<file path="config.mk">
export PLATFORM = ihp-sg13g2
export DESIGN_NAME = button_debouncer_flat
export DESIGN_NICKNAME = d
export VERILOG_FILES = /design/src/rtl/button_debouncer_if.sv /design/src/rtl/button_debouncer.sv /design/src/flat_wrapper.sv
export SDC_FILE = /design/constraint.sdc
export NUM_CORES = 1
export LEC_CHECK = 0
export BUFFER_PORTS_ARGS = -buffer_cell sg13g2_buf_2
export CORE_UTILIZATION = 60
export CTS_BUF_LIST = sg13g2_buf_16
export DETAILED_ROUTE_END_ITERATION = 16
export PLACE_DENSITY_LB_ADDON = 0.3
export SYNTH_ARGS = -nofsm -noshare
export SYNTH_HDL_FRONTEND = slang
export SYNTH_SLANG_ARGS = --single-unit
export TNS_END_PERCENT = 20
</file>
<file path="constraint.sdc">
create_clock -name i_clock -period 1.6 [get_ports i_clock]
set_input_delay 0.24 -clock i_clock [delete_from_list [all_inputs] [get_ports i_clock]]
set_output_delay 0.24 -clock i_clock [all_outputs]
set_load 0.01 [all_outputs]
</file>
<file path="src/rtl/button_debouncer_if.sv">
// Button bundle between the raw push-buttons, the debouncer and the input loader.
// Signal names match the debouncer's external port list.
interface button_debouncer_if #(
    parameter int NB_BUTTONS = 3
);
    logic [NB_BUTTONS-1:0] i_buttons;
    logic [NB_BUTTONS-1:0] o_pulses;
    logic [NB_BUTTONS-1:0] o_levels;

    modport master (output i_buttons, input o_pulses, input o_levels);
    modport slave  (input i_buttons, output o_pulses, output o_levels);
endinterface

</file>
<file path="src/rtl/button_debouncer.sv">
// Two-flop synchroniser plus per-button debounce FSM for the ALU input loader.
// Emits a one-cycle press pulse and a debounced level for each button.
//
// state      | meaning
// -----------+------------------------------------------------------------
// RELEASED   | debounced level 0, input agrees
// PRESS_PEND | input high, counting stable cycles before accepting a press
// PRESSED    | debounced level 1, input agrees
// REL_PEND   | input low, counting stable cycles before accepting a release
module button_debouncer #(
    parameter int NB_BUTTONS      = 3,
    parameter int DEBOUNCE_CYCLES = 4,
    parameter int NB_COUNT        = 20
) (
    input  logic               i_clock,
    input  logic               i_reset,
    button_debouncer_if.slave  bus
);

    typedef enum logic [1:0] {
        RELEASED   = 2'd0,
        PRESS_PEND = 2'd1,
        PRESSED    = 2'd2,
        REL_PEND   = 2'd3
    } state_e;

    localparam logic [NB_COUNT-1:0] CNT_LAST = NB_COUNT'(DEBOUNCE_CYCLES - 1);
    localparam logic [NB_COUNT-1:0] CNT_ONE  = NB_COUNT'(1);

    logic [NB_BUTTONS-1:0] sync1_q;
    logic [NB_BUTTONS-1:0] sync2_q;
    logic [NB_BUTTONS-1:0] level_q;
    logic [NB_BUTTONS-1:0] level_d;
    logic [NB_BUTTONS-1:0] pulse_q;
    logic [NB_BUTTONS-1:0] pulse_d;
    state_e                state_q [NB_BUTTONS];
    state_e                state_d [NB_BUTTONS];
    logic [NB_COUNT-1:0]   cnt_q   [NB_BUTTONS];
    logic [NB_COUNT-1:0]   cnt_d   [NB_BUTTONS];

    always_ff @(posedge i_clock) begin
        if (!i_reset) begin
            sync1_q <= '0;
            sync2_q <= '0;
            level_q <= '0;
            pulse_q <= '0;
            for (int b = 0; b < NB_BUTTONS; b++) begin
                state_q[b] <= RELEASED;
                cnt_q[b]   <= '0;
            end
        end else begin
            sync1_q <= bus.i_buttons;
            sync2_q <= sync1_q;
            level_q <= level_d;
            pulse_q <= pulse_d;
            for (int b = 0; b < NB_BUTTONS; b++) begin
                state_q[b] <= state_d[b];
                cnt_q[b]   <= cnt_d[b];
            end
        end
    end

    // Counter only advances while pending and stops at CNT_LAST, so it cannot wrap.
    always_comb begin
        level_d = level_q;
        pulse_d = '0;
        for (int b = 0; b < NB_BUTTONS; b++) begin
            state_d[b] = state_q[b];
            cnt_d[b]   = cnt_q[b];
            case (state_q[b])
                RELEASED: begin
                    if (sync2_q[b]) begin
                        state_d[b] = PRESS_PEND;
                        cnt_d[b]   = CNT_ONE;
                    end
                end
                PRESS_PEND: begin
                    if (!sync2_q[b]) begin
                        state_d[b] = RELEASED;
                        cnt_d[b]   = '0;
                    end else if (cnt_q[b] == CNT_LAST) begin
                        state_d[b] = PRESSED;
                        level_d[b] = 1'b1;
                        pulse_d[b] = 1'b1;
                        cnt_d[b]   = '0;
                    end else begin
                        cnt_d[b] = cnt_q[b] + CNT_ONE;
                    end
                end
                PRESSED: begin
                    if (!sync2_q[b]) begin
                        state_d[b] = REL_PEND;
                        cnt_d[b]   = CNT_ONE;
                    end
                end
                REL_PEND: begin
                    if (sync2_q[b]) begin
                        state_d[b] = PRESSED;
                        cnt_d[b]   = '0;
                    end else if (cnt_q[b] == CNT_LAST) begin
                        state_d[b] = RELEASED;
                        level_d[b] = 1'b0;
                        cnt_d[b]   = '0;
                    end else begin
                        cnt_d[b] = cnt_q[b] + CNT_ONE;
                    end
                end
                default: begin
                    state_d[b] = RELEASED;
                    cnt_d[b]   = '0;
                end
            endcase
        end
    end

    assign bus.o_pulses = pulse_q;
    assign bus.o_levels = level_q;

endmodule
</file>
<file path="src/flat_wrapper.sv">
// flat-port wrapper written by rule: the top's interface ports become plain ports
module button_debouncer_flat 
#(
    parameter int NB_BUTTONS      = 3,
    parameter int DEBOUNCE_CYCLES = 4,
    parameter int NB_COUNT        = 20
)
  (i_clock, i_reset, bus_i_buttons, bus_o_pulses, bus_o_levels);
  button_debouncer_if #(.NB_BUTTONS(NB_BUTTONS)) bus_i ();
  input  logic i_clock;
  input  logic i_reset;
  input wire logic [$bits(bus_i.i_buttons)-1:0] bus_i_buttons;
  output wire logic [$bits(bus_i.o_pulses)-1:0] bus_o_pulses;
  output wire logic [$bits(bus_i.o_levels)-1:0] bus_o_levels;
  assign bus_i.i_buttons = bus_i_buttons;
  assign bus_o_pulses = bus_i.o_pulses;
  assign bus_o_levels = bus_i.o_levels;
  button_debouncer #(.NB_BUTTONS(NB_BUTTONS), .DEBOUNCE_CYCLES(DEBOUNCE_CYCLES), .NB_COUNT(NB_COUNT)) u_core (.i_clock(i_clock), .i_reset(i_reset), .bus(bus_i));
endmodule
</file>
# Yosys cells after proc, flatten, opt, wreduce, memory -nomap -nowiden
# Memories as Yosys holds them, arrays and structs flattened.
# Index checks and enable logic that the tools add are counted.
[word_totals] register_bits=12 latch_bits=0 ramBits=66 mem_bits_ro=0 inputBits=5 output_inout_bits=6 wordCells=120 memories=2
[classes] n_addsub=3 mul=0 n_div=0 n_lt_le_gt_ge=0 eq_ne=24 n_shift=0 muxes=65 bitwise_logic=6 n_reduce_logical=12
[memory_table] memory="u_core.cnt_q" depth=3 width=20 read_ports=3 rd_clocked_by_memory_dff=0 write_ports=3 line_no="button_debouncer.sv:38" source="logic [NB_COUNT-1:0] cnt_q [NB_BUTTONS];"
[memory_table] memory="u_core.state_q" depth=3 width=2 read_ports=3 rd_clocked_by_memory_dff=0 write_ports=3 line_no="button_debouncer.sv:36" source="state_e state_q [NB_BUTTONS];"
[ops] cell="two-way mux 20 bit" count=18
[ops] cell="case mux 20 bit (4 select lines)" count=3
[ops] cell="adder 20 x 1 -> 20 bit (second input constant)" count=3
[ops] cell="== test 20 x 2 -> 1 bit (second input constant)" count=3
[ops] cell="two-way mux 2 bit" count=21
[ops] cell="case mux 2 bit (4 select lines)" count=3
[ops] cell="inequality test 2 x 1 -> 1 bit (second input constant)" count=9
[ops] cell="two-way mux 1 bit" count=17
[ops] cell="AND reduction 5 bit" count=3
[ops] cell="== test 2 bit (second input constant)" count=6
[ops] cell="AND reduction 3 bit" count=3
[ops] cell="== test 2 x 1 -> 1 bit (second input constant)" count=3
[ops] cell="logical NOT 2 bit" count=3
[ops] cell="inequality test 2 bit (second input constant)" count=3
[ops] cell="OR 1 bit" count=6
[ops] cell="case mux 1 bit (2 select lines)" count=3
[ops] cell="nonzero test 2 bit" count=3

# Logic depth before layout (Yosys ltp)
# Gate-level depths: netlist of run 1.
[logic_depth] depth_word=5 depth_mapped=8 depth_no_buf=5

# Worst setup path after synthesis of run 1
# No wires, ideal clock.
[synth_path] path_kind="reg-to-reg" from="memory u_core.cnt_q[0][6]" to="register u_core.level_q[0] (netlist: u_core.bus.o_levels[0])" setup_ns=0.126 arrival_time_ns=1.083 t_required_ns=1.474 path_slack_ns=0.391 path_stages_with_launch=6 n_path_buf=0 period_less_slack_ns=1.209 path_cell_list="dfrbpq_1 > or4_1 > or4_1 > nor3_1 > mux2_1 > a21oi_1"
[synth_rtl] element="start, declared" line_no="button_debouncer.sv:38"
[synth_rtl] element="end signal, assigned" line_no="button_debouncer.sv:54" source="level_q <= level_d;"
[synth_rtl] element="end, declared" line_no="button_debouncer.sv:32" source="logic [NB_BUTTONS-1:0] level_q;"

==> impl_summary.log, run 1 <==
INFO  metric hold_ws = 183 ps
INFO  metric syn-cell-area = 0.00798 mm2
INFO  metric row_count = 30
INFO  metric setup.worst_path.class = reg -> reg
INFO  metric tritoncts = built
INFO  metric endpoint_kind = flop
INFO  metric final.min_clock_period = 1390 ps
INFO  metric clock_latency_on_the_worst_skew_pair = 220 ps
INFO  metric pwr_density_cell = 536 mW/mm2
INFO  metric timing.rr.start = u_core.cnt_q[0][6]
INFO  metric synth_warnings = 3
INFO  metric rsz0062_at_grt = false
INFO  metric well_tap_cells = 0
INFO  metric finClkSkew = 11.1 ps
INFO  metric total_switching_power = 725 uW
INFO  metric outcome = finished with violations
INFO  metric drt_drc_violations_left = 0
INFO  metric die-area = 0.0226 mm2
INFO  metric vias_per_std_cell = 6.19
INFO  metric hold_path_startpoint = bus_i_buttons[0]
INFO  metric worst_ep_required_time = 1680 ps
INFO  metric post_synth_main_area_contributors = sg13g2_dfrbpq_1 48%, sg13g2_o21ai_1 7.2%, sg13g2_a21oi_1 5.9%, sg13g2_nand3_1 4.1%, sg13g2_nand2_1 3.9%
INFO  metric seq_cells_post_synth = 78
INFO  metric die_h = 150 um
INFO  metric clock_power_share = 0.434
INFO  metric antenna_cells_inserted = 0
INFO  metric hold-path-cell-count = 2
INFO  metric netlist_instances = 526
INFO  metric root_buffer = sg13g2_buf_16
INFO  metric worstHoldPathType = in -> reg
INFO  metric path_max_fanout = 6
INFO  metric grt_use_total = 0.0837
INFO  metric tritoncts.num_buffers = 17
INFO  metric ctsResizeCount = 0
INFO  metric synth_seq_area_share = 0.479
INFO  metric timing.final.hold_violations = 0
INFO  metric intPower = 4240 uW
INFO  metric combinationalPowerShare = 0.024
INFO  metric route.detailed.wl_per_inst = 20.9 um
INFO  metric vias_in_the_first_global_route = 3759
INFO  metric clock_tree.buffer_depth = 2
INFO  metric detailroute.via_count = 3853
INFO  metric instances_no_fill = 622
INFO  metric finish.instance_area = 0.00928 mm2
INFO  metric power_switching_share = 0.146
INFO  metric critical_path.reg2reg.endpoint = u_core.bus.o_levels[0]
INFO  metric power_leakage = 0.289 uW
INFO  metric design.portCount = 11
INFO  metric synthDominantCellAreaShare = 0.479
INFO  metric area.growth.synth_to_final = 16.3%
INFO  metric grt_antenna_before_repair = 0
INFO  metric achievable-frequency = 720 MHz
INFO  metric critPathLaunch = u_core.cnt_q[0][6]
INFO  metric placed_cells_incl_taps = 603
INFO  metric fanout_violations = 1
INFO  metric timing.reg2reg.worst_path_depth = 5
INFO  metric gr-total-overflow = 0
INFO  metric h_tree_levels = 4
INFO  metric final.setup.tns = 0 ps
INFO  metric io_buffers = 10
INFO  metric min_delay_worst_endpoint = u_core.sync1_q[0]
INFO  metric place_congestion = 0.471
INFO  metric firstDrtPassIters = 4
INFO  metric peakVddDrop = 0.00875 V
INFO  metric timing.critical_path.arrival = 1470 ps
INFO  metric max-cap-violations = 0
INFO  metric post_synth.cell_area_avg = 15.2 um2
INFO  metric synth.cells.most_frequent = 78 x sg13g2_dfrbpq_1, 63 x sg13g2_o21ai_1, 52 x sg13g2_a21oi_1
INFO  metric final-max-slew-violation-count = 0
INFO  metric yosys_most_used_dff = sg13g2_dfrbpq_1
INFO  metric cts_sink_cnt = 78
INFO  metric final_nets = 627
INFO  metric placedInstanceArea = 0.00850 mm2
INFO  metric failing_checks = max-fanout violations
INFO  metric clkTransAtPathRegs = 20 ps
INFO  metric hpwl_after_detailed_placement = 9440 um
INFO  metric antenna_violating_nets_post_route = 0
INFO  metric worstMarginPinSlew = 350 ps
INFO  metric setup.worst_path.start_class = flop
INFO  metric core_region_area = 0.0130 mm2
INFO  metric fin_util = 0.713
INFO  metric effective_utilization_at_floorplan = 0.614
INFO  metric floorplan.die.width = 150 um
INFO  metric grt_pass1_wl = 22000 um
INFO  metric grt_start_max_net_pins = 17
INFO  metric synthDominantAreaCellType = sg13g2_dfrbpq_1
INFO  metric final.period_utilization = 0.868
INFO  metric post_cts_hold_buffer_count = 0
INFO  metric synth_most_common_cell = sg13g2_dfrbpq_1
INFO  metric number_of_violations_reported_at_the_end_of_detailed_routing_iteration_0 = 306
INFO  metric drt_wl_total = 13000 um
INFO  metric yosysUniqueCellTypes = 32
INFO  metric seq_power_share = 0.542
INFO  metric slew-limit-headroom = 0.861
INFO  metric post_route_cells_drive_above_1_share = 0.0563
INFO  metric r2r_setup_slack = 210 ps
INFO  metric setup_viol_count_final = 0
INFO  metric post-cts-setup-buffer-count = 0
## cell type report
class                   instances  area, um2
fillers                       579       3730
clock buffers                  17        771
tie cells                      78        566
repair buffers                 39        305
multi-input cells             383       3670
inverters                      25        136
clock inverters                 2       10.9
flip-flops and latches         78       3820
## layer usage
layer,up-vias,wire length [um],global-route usage
Metal3,142,5160,0.121
Metal1,2016,-,-
Metal2,1695,7170,0.223
Metal4,0,679,0.00327
Metal5,-,0,0
## worst max-delay path, cell delays in order, from the launching register on
cell and delay (ps):
sg13g2_dfrbpq_1 210, sg13g2_or4_1 210, sg13g2_or4_1 220, sg13g2_nor3_1 310, sg13g2_mux2_1 230, sg13g2_a21oi_1 80
## sequential cells by signal, indices dropped and copies added (netlist names)
name	flops
u_core.cnt_q	60
u_core.state_q	6
u_core.bus.o_pulses	3
u_core.sync1_q	3
u_core.bus.o_levels	3
u_core.sync2_q	3
## power groups by stage
| stage | Combinational, uW | Clock, uW | Sequential [uW] |
|---|---|---|---|
| after floorplan | 93.3 | 0 | 2700 |
| after global placement | 112 | 0 | 2710 |
| after detailed placement | 116 | 0 | 2710 |
| after CTS | 118 | 2190 | 2690 |
| after global routing | 138 | 2270 | 2690 |
| final | 121 | 2160 | 2690 |
## cells by family (layout without fill, tap and decap cells)
| logic type | Yosys count | after routing | share of synthesized area |
|---|---|---|---|
| other cells | 1 | 78 | 0.000909 |
| simple gates | 235 | 235 | 0.273 |
| mux | 5 | 5 | 0.0114 |
| flops | 78 | 78 | 0.479 |
| buf+inv | 64 | 83 | 0.0607 |
| compound gates | 131 | 131 | 0.153 |
| xor+xnor | 12 | 12 | 0.0218 |
## placed cells by master, fill, tap and decap left out, drive strengths merged, types with 6 or more instances in the layout
cell type / netlist / final
nand2b: 7 / 7
inv: 25 / 27
nor3: 18 / 18
nor4: 22 / 22
nand4: 15 / 15
buf: 39 / 56
o21ai: 63 / 63
nand3: 36 / 36
and2: 24 / 24
xor2: 8 / 8
tiehi: 1 / 78
nand3b: 6 / 6
nand2: 43 / 43
a21oi: 52 / 52
a22oi: 12 / 12
nor2: 42 / 42
dfrbpq: 78 / 78
## how the worst max path moves through the flow
stage	end	slack [ps]	cells past startpoint
CTS	u_core.bus.o_levels[0]	230	5
global placement	u_core.cnt_q[0][19]	300	5
floorplan	u_core.bus.o_levels[0]	390	5
global route	u_core.cnt_q[0][14]	100	6
finish	u_core.bus.o_levels[0]	210	5
detailed placement	u_core.cnt_q[0][14]	260	6
## through the flow
stage | total power (uW) | worst slack, ps
5_1_grt | 5100 | 102
3_5_place_dp | 2830 | 258
3_3_place_gp | 2820 | 303
6_report | 4970 | 212
4_1_cts | 5000 | 234
2_1_floorplan | 2800 | 391
(Power assumes the default switching activity.)
==> run 2, diff against run 1 <==
--- a/config.mk
+++ b/config.mk
@@ -9,7 +9,9 @@
 export CORE_UTILIZATION = 60
 export CTS_BUF_LIST = sg13g2_buf_16
 export DETAILED_ROUTE_END_ITERATION = 16
+export GPL_TIMING_DRIVEN = 0
 export PLACE_DENSITY_LB_ADDON = 0.3
+export SETUP_SLACK_MARGIN = 0.5
 export SYNTH_ARGS = -nofsm -noshare
 export SYNTH_HDL_FRONTEND = slang
 export SYNTH_SLANG_ARGS = --single-unit
==> impl_summary.log, run 2 (same netlist as run 1, synthesis figures left out) <==
INFO  metric die_h = 150 um (unchanged)
INFO  metric detailroute.wirelength.metal3 = 7390 um (+43%)
INFO  metric fanout_violations = 1 (unchanged)
INFO  metric clkTransAtPathRegs = 30 ps (about the same)
INFO  metric preCtsSetupSlack = -50.4 ps (-309 ps)
INFO  metric antenna_cells_inserted = 0 (unchanged)
INFO  metric post_route_cells_drive_above_1_share = 0.210 (+0.154)
INFO  metric pwr_density_cell = 469 mW/mm2 (-12%)
INFO  metric root_buffer = sg13g2_buf_16
INFO  metric drt_drc_violations_left = 0 (unchanged)
INFO  metric path_max_fanout = 4 (-2)
INFO  metric number_of_violations_reported_at_the_end_of_detailed_routing_iteration_0 = 652 (+110%)
INFO  metric place_congestion = 0.471 (about the same)
INFO  metric achievable-frequency = 728 MHz (+1.1%)
INFO  metric effective_utilization_at_floorplan = 0.614 (unchanged)
INFO  metric well_tap_cells = 0 (unchanged)
INFO  metric final.min_clock_period = 1370 ps (-15.1 ps)
INFO  metric design.portCount = 11 (unchanged)
INFO  metric grt_pass1_wl = 28300 um (+29%)
INFO  metric gr-total-overflow = 0 (unchanged)
INFO  metric endpoint_kind = flop
INFO  metric rsz0062_at_grt = true
INFO  metric cts_sink_cnt = 78 (unchanged)
INFO  metric slew-limit-headroom = 0.863 (+0.00252)
INFO  metric route.detailed.wl_per_inst = 29.1 um (+39%)
INFO  metric placed_cells_incl_taps = 627 (+4.0%)
INFO  metric failing_checks = max-fanout violations
INFO  metric timing.critical_path.arrival = 1460 ps (about the same)
INFO  metric largest_register_ffs = 60 (unchanged)
INFO  metric intPower = 4280 uW (+0.82%)
INFO  metric timing.reg2reg.worst_path_depth = 8 (+3)
INFO  metric register_with_the_most_flip_flops = u_core.cnt_q
INFO  metric h_tree_levels = 4 (unchanged)
INFO  metric mostFrequentLayoutCell = sg13g2_buf_1
INFO  metric firstDrtPassIters = 5 (+1)
INFO  metric finClkSkew = 14.1 ps (+2.92 ps)
INFO  metric antenna_violating_nets_post_route = 0 (unchanged)
INFO  metric area.growth.synth_to_final = 35.7%
INFO  metric final.fill_count = 429 (-26%)
INFO  metric io_buffers = 9 (-1)
INFO  metric final-max-slew-violation-count = 0 (unchanged)
INFO  metric clock_latency_on_the_worst_skew_pair = 220 ps (about the same)
INFO  metric detailroute.via_count = 5073 (+32%)
INFO  metric setup.worst_path.class = reg -> reg
INFO  metric worstHoldPathType = in -> reg
INFO  metric floorplan.die.width = 150 um (unchanged)
INFO  metric tritoncts = built
INFO  metric worstMarginPinSlew = 343 ps (-6.32 ps)
INFO  metric tritoncts.num_buffers = 17 (unchanged)
INFO  metric hold-path-cell-count = 2 (unchanged)
INFO  metric outcome = finished with violations
INFO  metric biggestRegsByFlops = u_core.cnt_q x60, u_core.state_q x6
INFO  metric die-area = 0.0226 mm2 (unchanged)
INFO  metric grt_antenna_before_repair = 0 (unchanged)
INFO  metric critPathLaunch = u_core.cnt_q[0][20]
INFO  metric seq_power_share = 0.530 (-0.012)
INFO  metric timing.rr.start = u_core.cnt_q[0][20]
INFO  metric drt_wl_total = 21400 um (+65%)
INFO  metric power_switching_share = 0.157 (+0.0112)
INFO  metric mostFrequentLayoutCells = 81 x sg13g2_buf_1, 78 x sg13g2_tiehi, 63 x sg13g2_o21ai_1
INFO  metric peakVddDrop = 0.00540 V (-38%)
INFO  metric max-cap-violations = 0 (unchanged)
INFO  metric r2r_setup_slack = 230 ps (+20 ps)
INFO  metric vias_in_the_first_global_route = 4341 (+15%)
INFO  metric final_nets = 742 (+18%)
INFO  metric metal2_length = 10400 um (+46%)
INFO  metric combinationalPowerShare = 0.038 (+0.014)
INFO  metric critical_path.reg2reg.endpoint = u_core.cnt_q[0][30]
INFO  metric total_switching_power = 797 uW (+10%)
INFO  metric core_region_area = 0.0130 mm2 (unchanged)
INFO  metric clock_tree.buffer_depth = 2 (unchanged)
INFO  metric instances_no_fill = 737 (+18%)
INFO  metric row_count = 30 (unchanged)
INFO  metric grt_start_max_net_pins = 17 (unchanged)
INFO  metric power_leakage = 0.232 uW (-20%)
INFO  metric grt_use_total = 0.109 (+0.0255)
INFO  metric clock_power_share = 0.432 (-0.002)
INFO  metric worst_ep_required_time = 1680 ps (about the same)
INFO  metric final.period_utilization = 0.858 (-0.00946)
INFO  metric route.top_layer_used = Metal5
INFO  metric hpwl_after_detailed_placement = 9990 um (+5.8%)
INFO  metric timing.final.hold_violations = 0 (unchanged)
INFO  metric critPathCapture = u_core.cnt_q[0][30]
INFO  metric setup_viol_count_final = 0 (unchanged)
INFO  metric post_cts_hold_buffer_count = 0 (unchanged)
INFO  metric crit_path_setup_slack_layout = 227 ps (+15.1 ps)
INFO  metric vias_per_std_cell = 6.88 (+11%)
INFO  metric setup.worst_path.start_class = flop
INFO  metric amount_of_wire_on_metal4_after_detailed_routing = 3570 um (+430%)
[run 2: cell types whose count changed in the layout (fill, tap and decap cells not counted), moves of 10 or more]
| cell | previous run | this run |
|---|---|---|
| sg13g2_buf_8 | 0 | 19 |
| sg13g2_nor4_1 | 18 | 8 |
| sg13g2_nor4_2 | 4 | 14 |
| sg13g2_buf_1 | 27 | 81 |
| sg13g2_dfrbpq_2 | 0 | 18 |
| sg13g2_buf_2 | 12 | 46 |
| sg13g2_dfrbpq_1 | 78 | 60 |
[run 2: per-stage QoR]
step	util	instance area, um2	TNS, ps	power, uW	hold slack [ps]
2_1_floorplan	-	8560	0	2800	249
3_3_place_gp	0.664	8640	0	2830	251
3_5_place_dp	0.673	8750	-116	2840	255
4_1_cts	0.798	10400	0	5020	173
5_1_grt	0.832	10800	0	5180	184
6_report	0.832	10800	0	5080	185
[run 2: worst max-delay path: stages (launching register included)]
cell and delay (ps):
sg13g2_dfrbpq_2 190, sg13g2_buf_8 70, sg13g2_nand4_1 110, sg13g2_buf_4 130
sg13g2_buf_8 80, sg13g2_nor3_1 260, sg13g2_nor2_1 120, sg13g2_o21ai_1 170
sg13g2_o21ai_1 110
[run 2: cell type report]
type,count,area [um2],area share
Sequential cell,78,3850,0.356
Tie cell,78,566,0.0523
Clock buffer,17,771,0.0712
Timing Repair Buffer,115,1080,0.0997
Buffer,39,490,0.0452
Multi-Input combinational cell,383,3920,0.362
Clock inverter,2,10.9,0.00101
Inverter,25,138,0.0127
[run 2: timing repair]
action,CTS,global route
setup buffers,61,30
setup endpoints to repair,58,70
pin swaps,34,41
gates resized for setup,66,54
[run 2: power groups by stage]
stage / Sequential, uW / Clock [uW] / Combinational, uW
after global placement: 2700 / 0 / 122
after floorplan: 2700 / 0 / 93.3
after global routing: 2690 / 2290 / 207
after detailed placement: 2710 / 0 / 131
after CTS: 2690 / 2180 / 156
final: 2690 / 2190 / 190
[run 2: worst min-delay path by stage]
stage | startpoint | endpoint | slack, ps
2_1_floorplan | u_core.sync1_q[0] | u_core.sync2_q[0] | 250
3_3_place_gp | u_core.sync1_q[1] | u_core.sync2_q[1] | 250
3_5_place_dp | u_core.sync1_q[1] | u_core.sync2_q[1] | 250
4_1_cts | bus_i_buttons[1] | u_core.sync1_q[1] | 170
5_1_grt | bus_i_buttons[1] | u_core.sync1_q[1] | 180
6_report | bus_i_buttons[1] | u_core.sync1_q[1] | 180
[run 2: metal layers]
layer	GRT usage	up-vias
Metal1	-	2257
Metal2	0.307	2314
Metal4	0.0180	8
Metal5	0	-
Metal3	0.135	494
==> run 3, diff against run 2 <==
--- a/config.mk
+++ b/config.mk
@@ -6,7 +6,9 @@
 export NUM_CORES = 1
 export LEC_CHECK = 0
 export BUFFER_PORTS_ARGS = -buffer_cell sg13g2_buf_2
-export CORE_UTILIZATION = 60
+export CELL_PAD_IN_SITES_DETAIL_PLACEMENT = 0
+export CELL_PAD_IN_SITES_GLOBAL_PLACEMENT = 2
+export CORE_UTILIZATION = 42
 export CTS_BUF_LIST = sg13g2_buf_16
 export DETAILED_ROUTE_END_ITERATION = 16
 export GPL_TIMING_DRIVEN = 0
==> impl_summary.log, run 3 (same netlist as run 1, synthesis figures left out) <==
INFO  metric grt_antenna_before_repair = 0 (unchanged)
INFO  metric mostFrequentLayoutCells = 78 x sg13g2_tiehi, 73 x sg13g2_buf_1, 63 x sg13g2_o21ai_1
INFO  metric antenna_violating_nets_post_route = 0 (unchanged)
INFO  metric die-area = 0.0299 mm2 (+32%)
INFO  metric power_leakage = 0.570 uW (+150%)
INFO  metric final-max-slew-violation-count = 0 (unchanged)
INFO  metric slew-limit-headroom = 0.904 (+0.0410)
INFO  metric endpoint_kind = flop
INFO  metric rsz0062_at_grt = true
INFO  metric vias_per_std_cell = 5.75 (-16%)
INFO  metric slowest_cell_delay_on_critical_path = 190 ps (-70 ps)
INFO  metric register_with_the_most_flip_flops = u_core.cnt_q
INFO  metric timing.rr.start = u_core.cnt_q[0][0]
INFO  metric number_of_violations_reported_at_the_end_of_detailed_routing_iteration_0 = 274 (-58%)
INFO  metric timing.critical_path.arrival = 1290 ps (-170 ps)
INFO  metric well_tap_cells = 0 (unchanged)
INFO  metric floorplan.die.width = 173 um (+15%)
INFO  metric mostFrequentLayoutCell = sg13g2_tiehi
INFO  metric crit_path_cell_trace = buf_8 > nand3_1 > buf_4 > nor4_2 > buf_2 > and3_2 > nand4_1 > a22oi_1
INFO  metric gr-total-overflow = 0 (unchanged)
INFO  metric hold_path_startpoint = bus_i_buttons[0]
INFO  metric route.detailed.wl_per_inst = 21.7 um (-25%)
INFO  metric setup_viol_count_final = 0 (unchanged)
INFO  metric worst_ep_required_time = 1690 ps (about the same)
INFO  metric preCtsSetupSlack = -53.9 ps (-3.45 ps)
INFO  metric firstDrtPassIters = 4 (-1)
INFO  metric timing.final.hold_violations = 0 (unchanged)
INFO  metric timing.reg2reg.worst_path_depth = 8 (unchanged)
INFO  metric drt_drc_violations_left = 0 (unchanged)
INFO  metric critical_path.reg2reg.endpoint = u_core.cnt_q[0][19]
INFO  metric cts_sink_cnt = 78 (unchanged)
INFO  metric root_buffer = sg13g2_buf_16
INFO  metric die_h = 173 um (+15%)
INFO  metric effective_utilization_at_floorplan = 0.427 (-0.186)
INFO  metric clock_latency_on_the_worst_skew_pair = 210 ps (about the same)
INFO  metric setup.worst_path.start_class = flop
INFO  metric tritoncts.num_buffers = 17 (unchanged)
INFO  metric h_tree_levels = 4 (unchanged)
INFO  metric worstHoldPathType = in -> reg
INFO  metric grt_pass1_wl = 25400 um (-10%)
INFO  metric antenna_cells_inserted = 0 (unchanged)
INFO  metric finClkSkew = 8.06 ps (-6.00 ps)
INFO  metric row_count = 36 (+20%)
INFO  metric clock_tree.buffer_depth = 2 (unchanged)
INFO  metric grt_use_total = 0.0715 (-0.0377)
INFO  metric largest_register_ffs = 60 (unchanged)
INFO  metric min_delay_worst_endpoint = u_core.sync1_q[0]
INFO  metric hold_ws = 180 ps (-4.88 ps)
INFO  metric path_max_fanout = 4 (unchanged)
INFO  metric peakVddDrop = 0.00627 V (+16%)
INFO  metric final_nets = 721 (-2.8%)
INFO  metric final.period_utilization = 0.754 (-0.104)
INFO  metric failing_checks = max-fanout violations
INFO  metric hpwl_after_detailed_placement = 10700 um (+6.8%)
INFO  metric design.portCount = 11 (unchanged)
INFO  metric fanout_violations = 1 (unchanged)
INFO  metric core_region_area = 0.0187 mm2 (+44%)
INFO  metric biggestRegsByFlops = u_core.cnt_q x60, u_core.state_q x6
INFO  metric post_cts_hold_buffer_count = 0 (unchanged)
INFO  metric vias_in_the_first_global_route = 4117 (-5.2%)
INFO  metric place_congestion = 0.455 (-3.5%)
INFO  metric cpMaxStageDelayCell = sg13g2_dfrbpq_2
INFO  metric total_power = 5050 uW (-0.51%)
INFO  metric achievable-frequency = 829 MHz (+14%)
INFO  metric clkTransAtPathRegs = 20 ps (about the same)
INFO  metric area.growth.synth_to_final = 32.9%
INFO  metric critical_path_depth = 8 (unchanged)
INFO  metric drt_wl_total = 15600 um (-27%)
INFO  metric setup.worst_path.class = reg -> reg
INFO  metric cp_num_buf_inv = 3 (unchanged)
INFO  metric crit_path_setup_slack_layout = 393 ps (+166 ps)
INFO  metric path_delay_family = simple AND/OR/NAND/NOR gates
INFO  metric worstMarginPinSlew = 241 ps (-103 ps)
INFO  metric detailroute.via_count = 4120 (-19%)
INFO  metric hold-path-cell-count = 2 (unchanged)
INFO  metric outcome = finished with violations
INFO  metric tritoncts = built
INFO  metric fin_util = 0.568 (-0.264)
INFO  metric final.min_clock_period = 1210 ps (-166 ps)
INFO  metric grt_start_max_net_pins = 17 (unchanged)
INFO  metric r2r_setup_slack = 390 ps (+170 ps)
INFO  metric io_buffers = 9 (unchanged)
INFO  metric max-cap-violations = 0 (unchanged)
INFO  metric pwr_density_cell = 476 mW/mm2 (+1.5%)
INFO  metric post_route_cells_drive_above_1_share = 0.180 (-0.0301)
run 3: how the worst max path moves through the flow:
stage                              startpoint                   to  slack [ps]
final                      u_core.cnt_q[0][0]  u_core.cnt_q[0][19]         390
after detailed placement              i_reset  u_core.cnt_q[0][48]         -50
after CTS                  u_core.cnt_q[0][3]  u_core.cnt_q[0][19]         410
after global routing       u_core.cnt_q[0][0]  u_core.cnt_q[0][19]         310
after global placement                i_reset  u_core.cnt_q[0][57]          70
after floorplan           u_core.cnt_q[0][20]  u_core.cnt_q[0][39]         430
run 3: area by class of cell:
type / count / area, um2
Buffer: 39 / 519
Clock buffer: 17 / 771
Clock inverter: 2 / 10.9
Fill cell: 1030 / 8070
Inverter: 25 / 136
Multi-Input combinational cell: 383 / 3860
Sequential cell: 78 / 3850
Tie cell: 78 / 566
Timing Repair Buffer: 94 / 898
run 3: metal layers:
layer   part of all wire  GRT usage  wire length [um]
Metal2              0.57      0.192              8820
Metal3              0.41      0.104              6360
Metal4             0.025          0               388
Metal5                 0          0                 0
run 3: report_power, final:
group	switching, uW	internal (uW)	total, uW
Sequential	11.7	2680	2690
Combinational	103	66.5	170
Clock	656	1530	2190
run 3: repair_timing:
item | CTS | global route
hold endpoints to repair | 0 | 0
resized for setup | 78 | 24
setup buffers | 55 | 15
pin swaps | 34 | 19
endpoints found under the setup margin | 63 | 66
run 3: stage by stage:
| stage | area [um2] | TNS (ps) | std cells |
|---|---|---|---|
| 3_3_place_gp | 8640 | 0 | 612 |
| 3_5_place_dp | 8750 | -217 | 627 |
| 4_1_cts | 10400 | 0 | 701 |
| 2_1_floorplan | 8560 | 0 | 603 |
| 5_1_grt | 10600 | 0 | 716 |
| 6_report | 10600 | 0 | 716 |
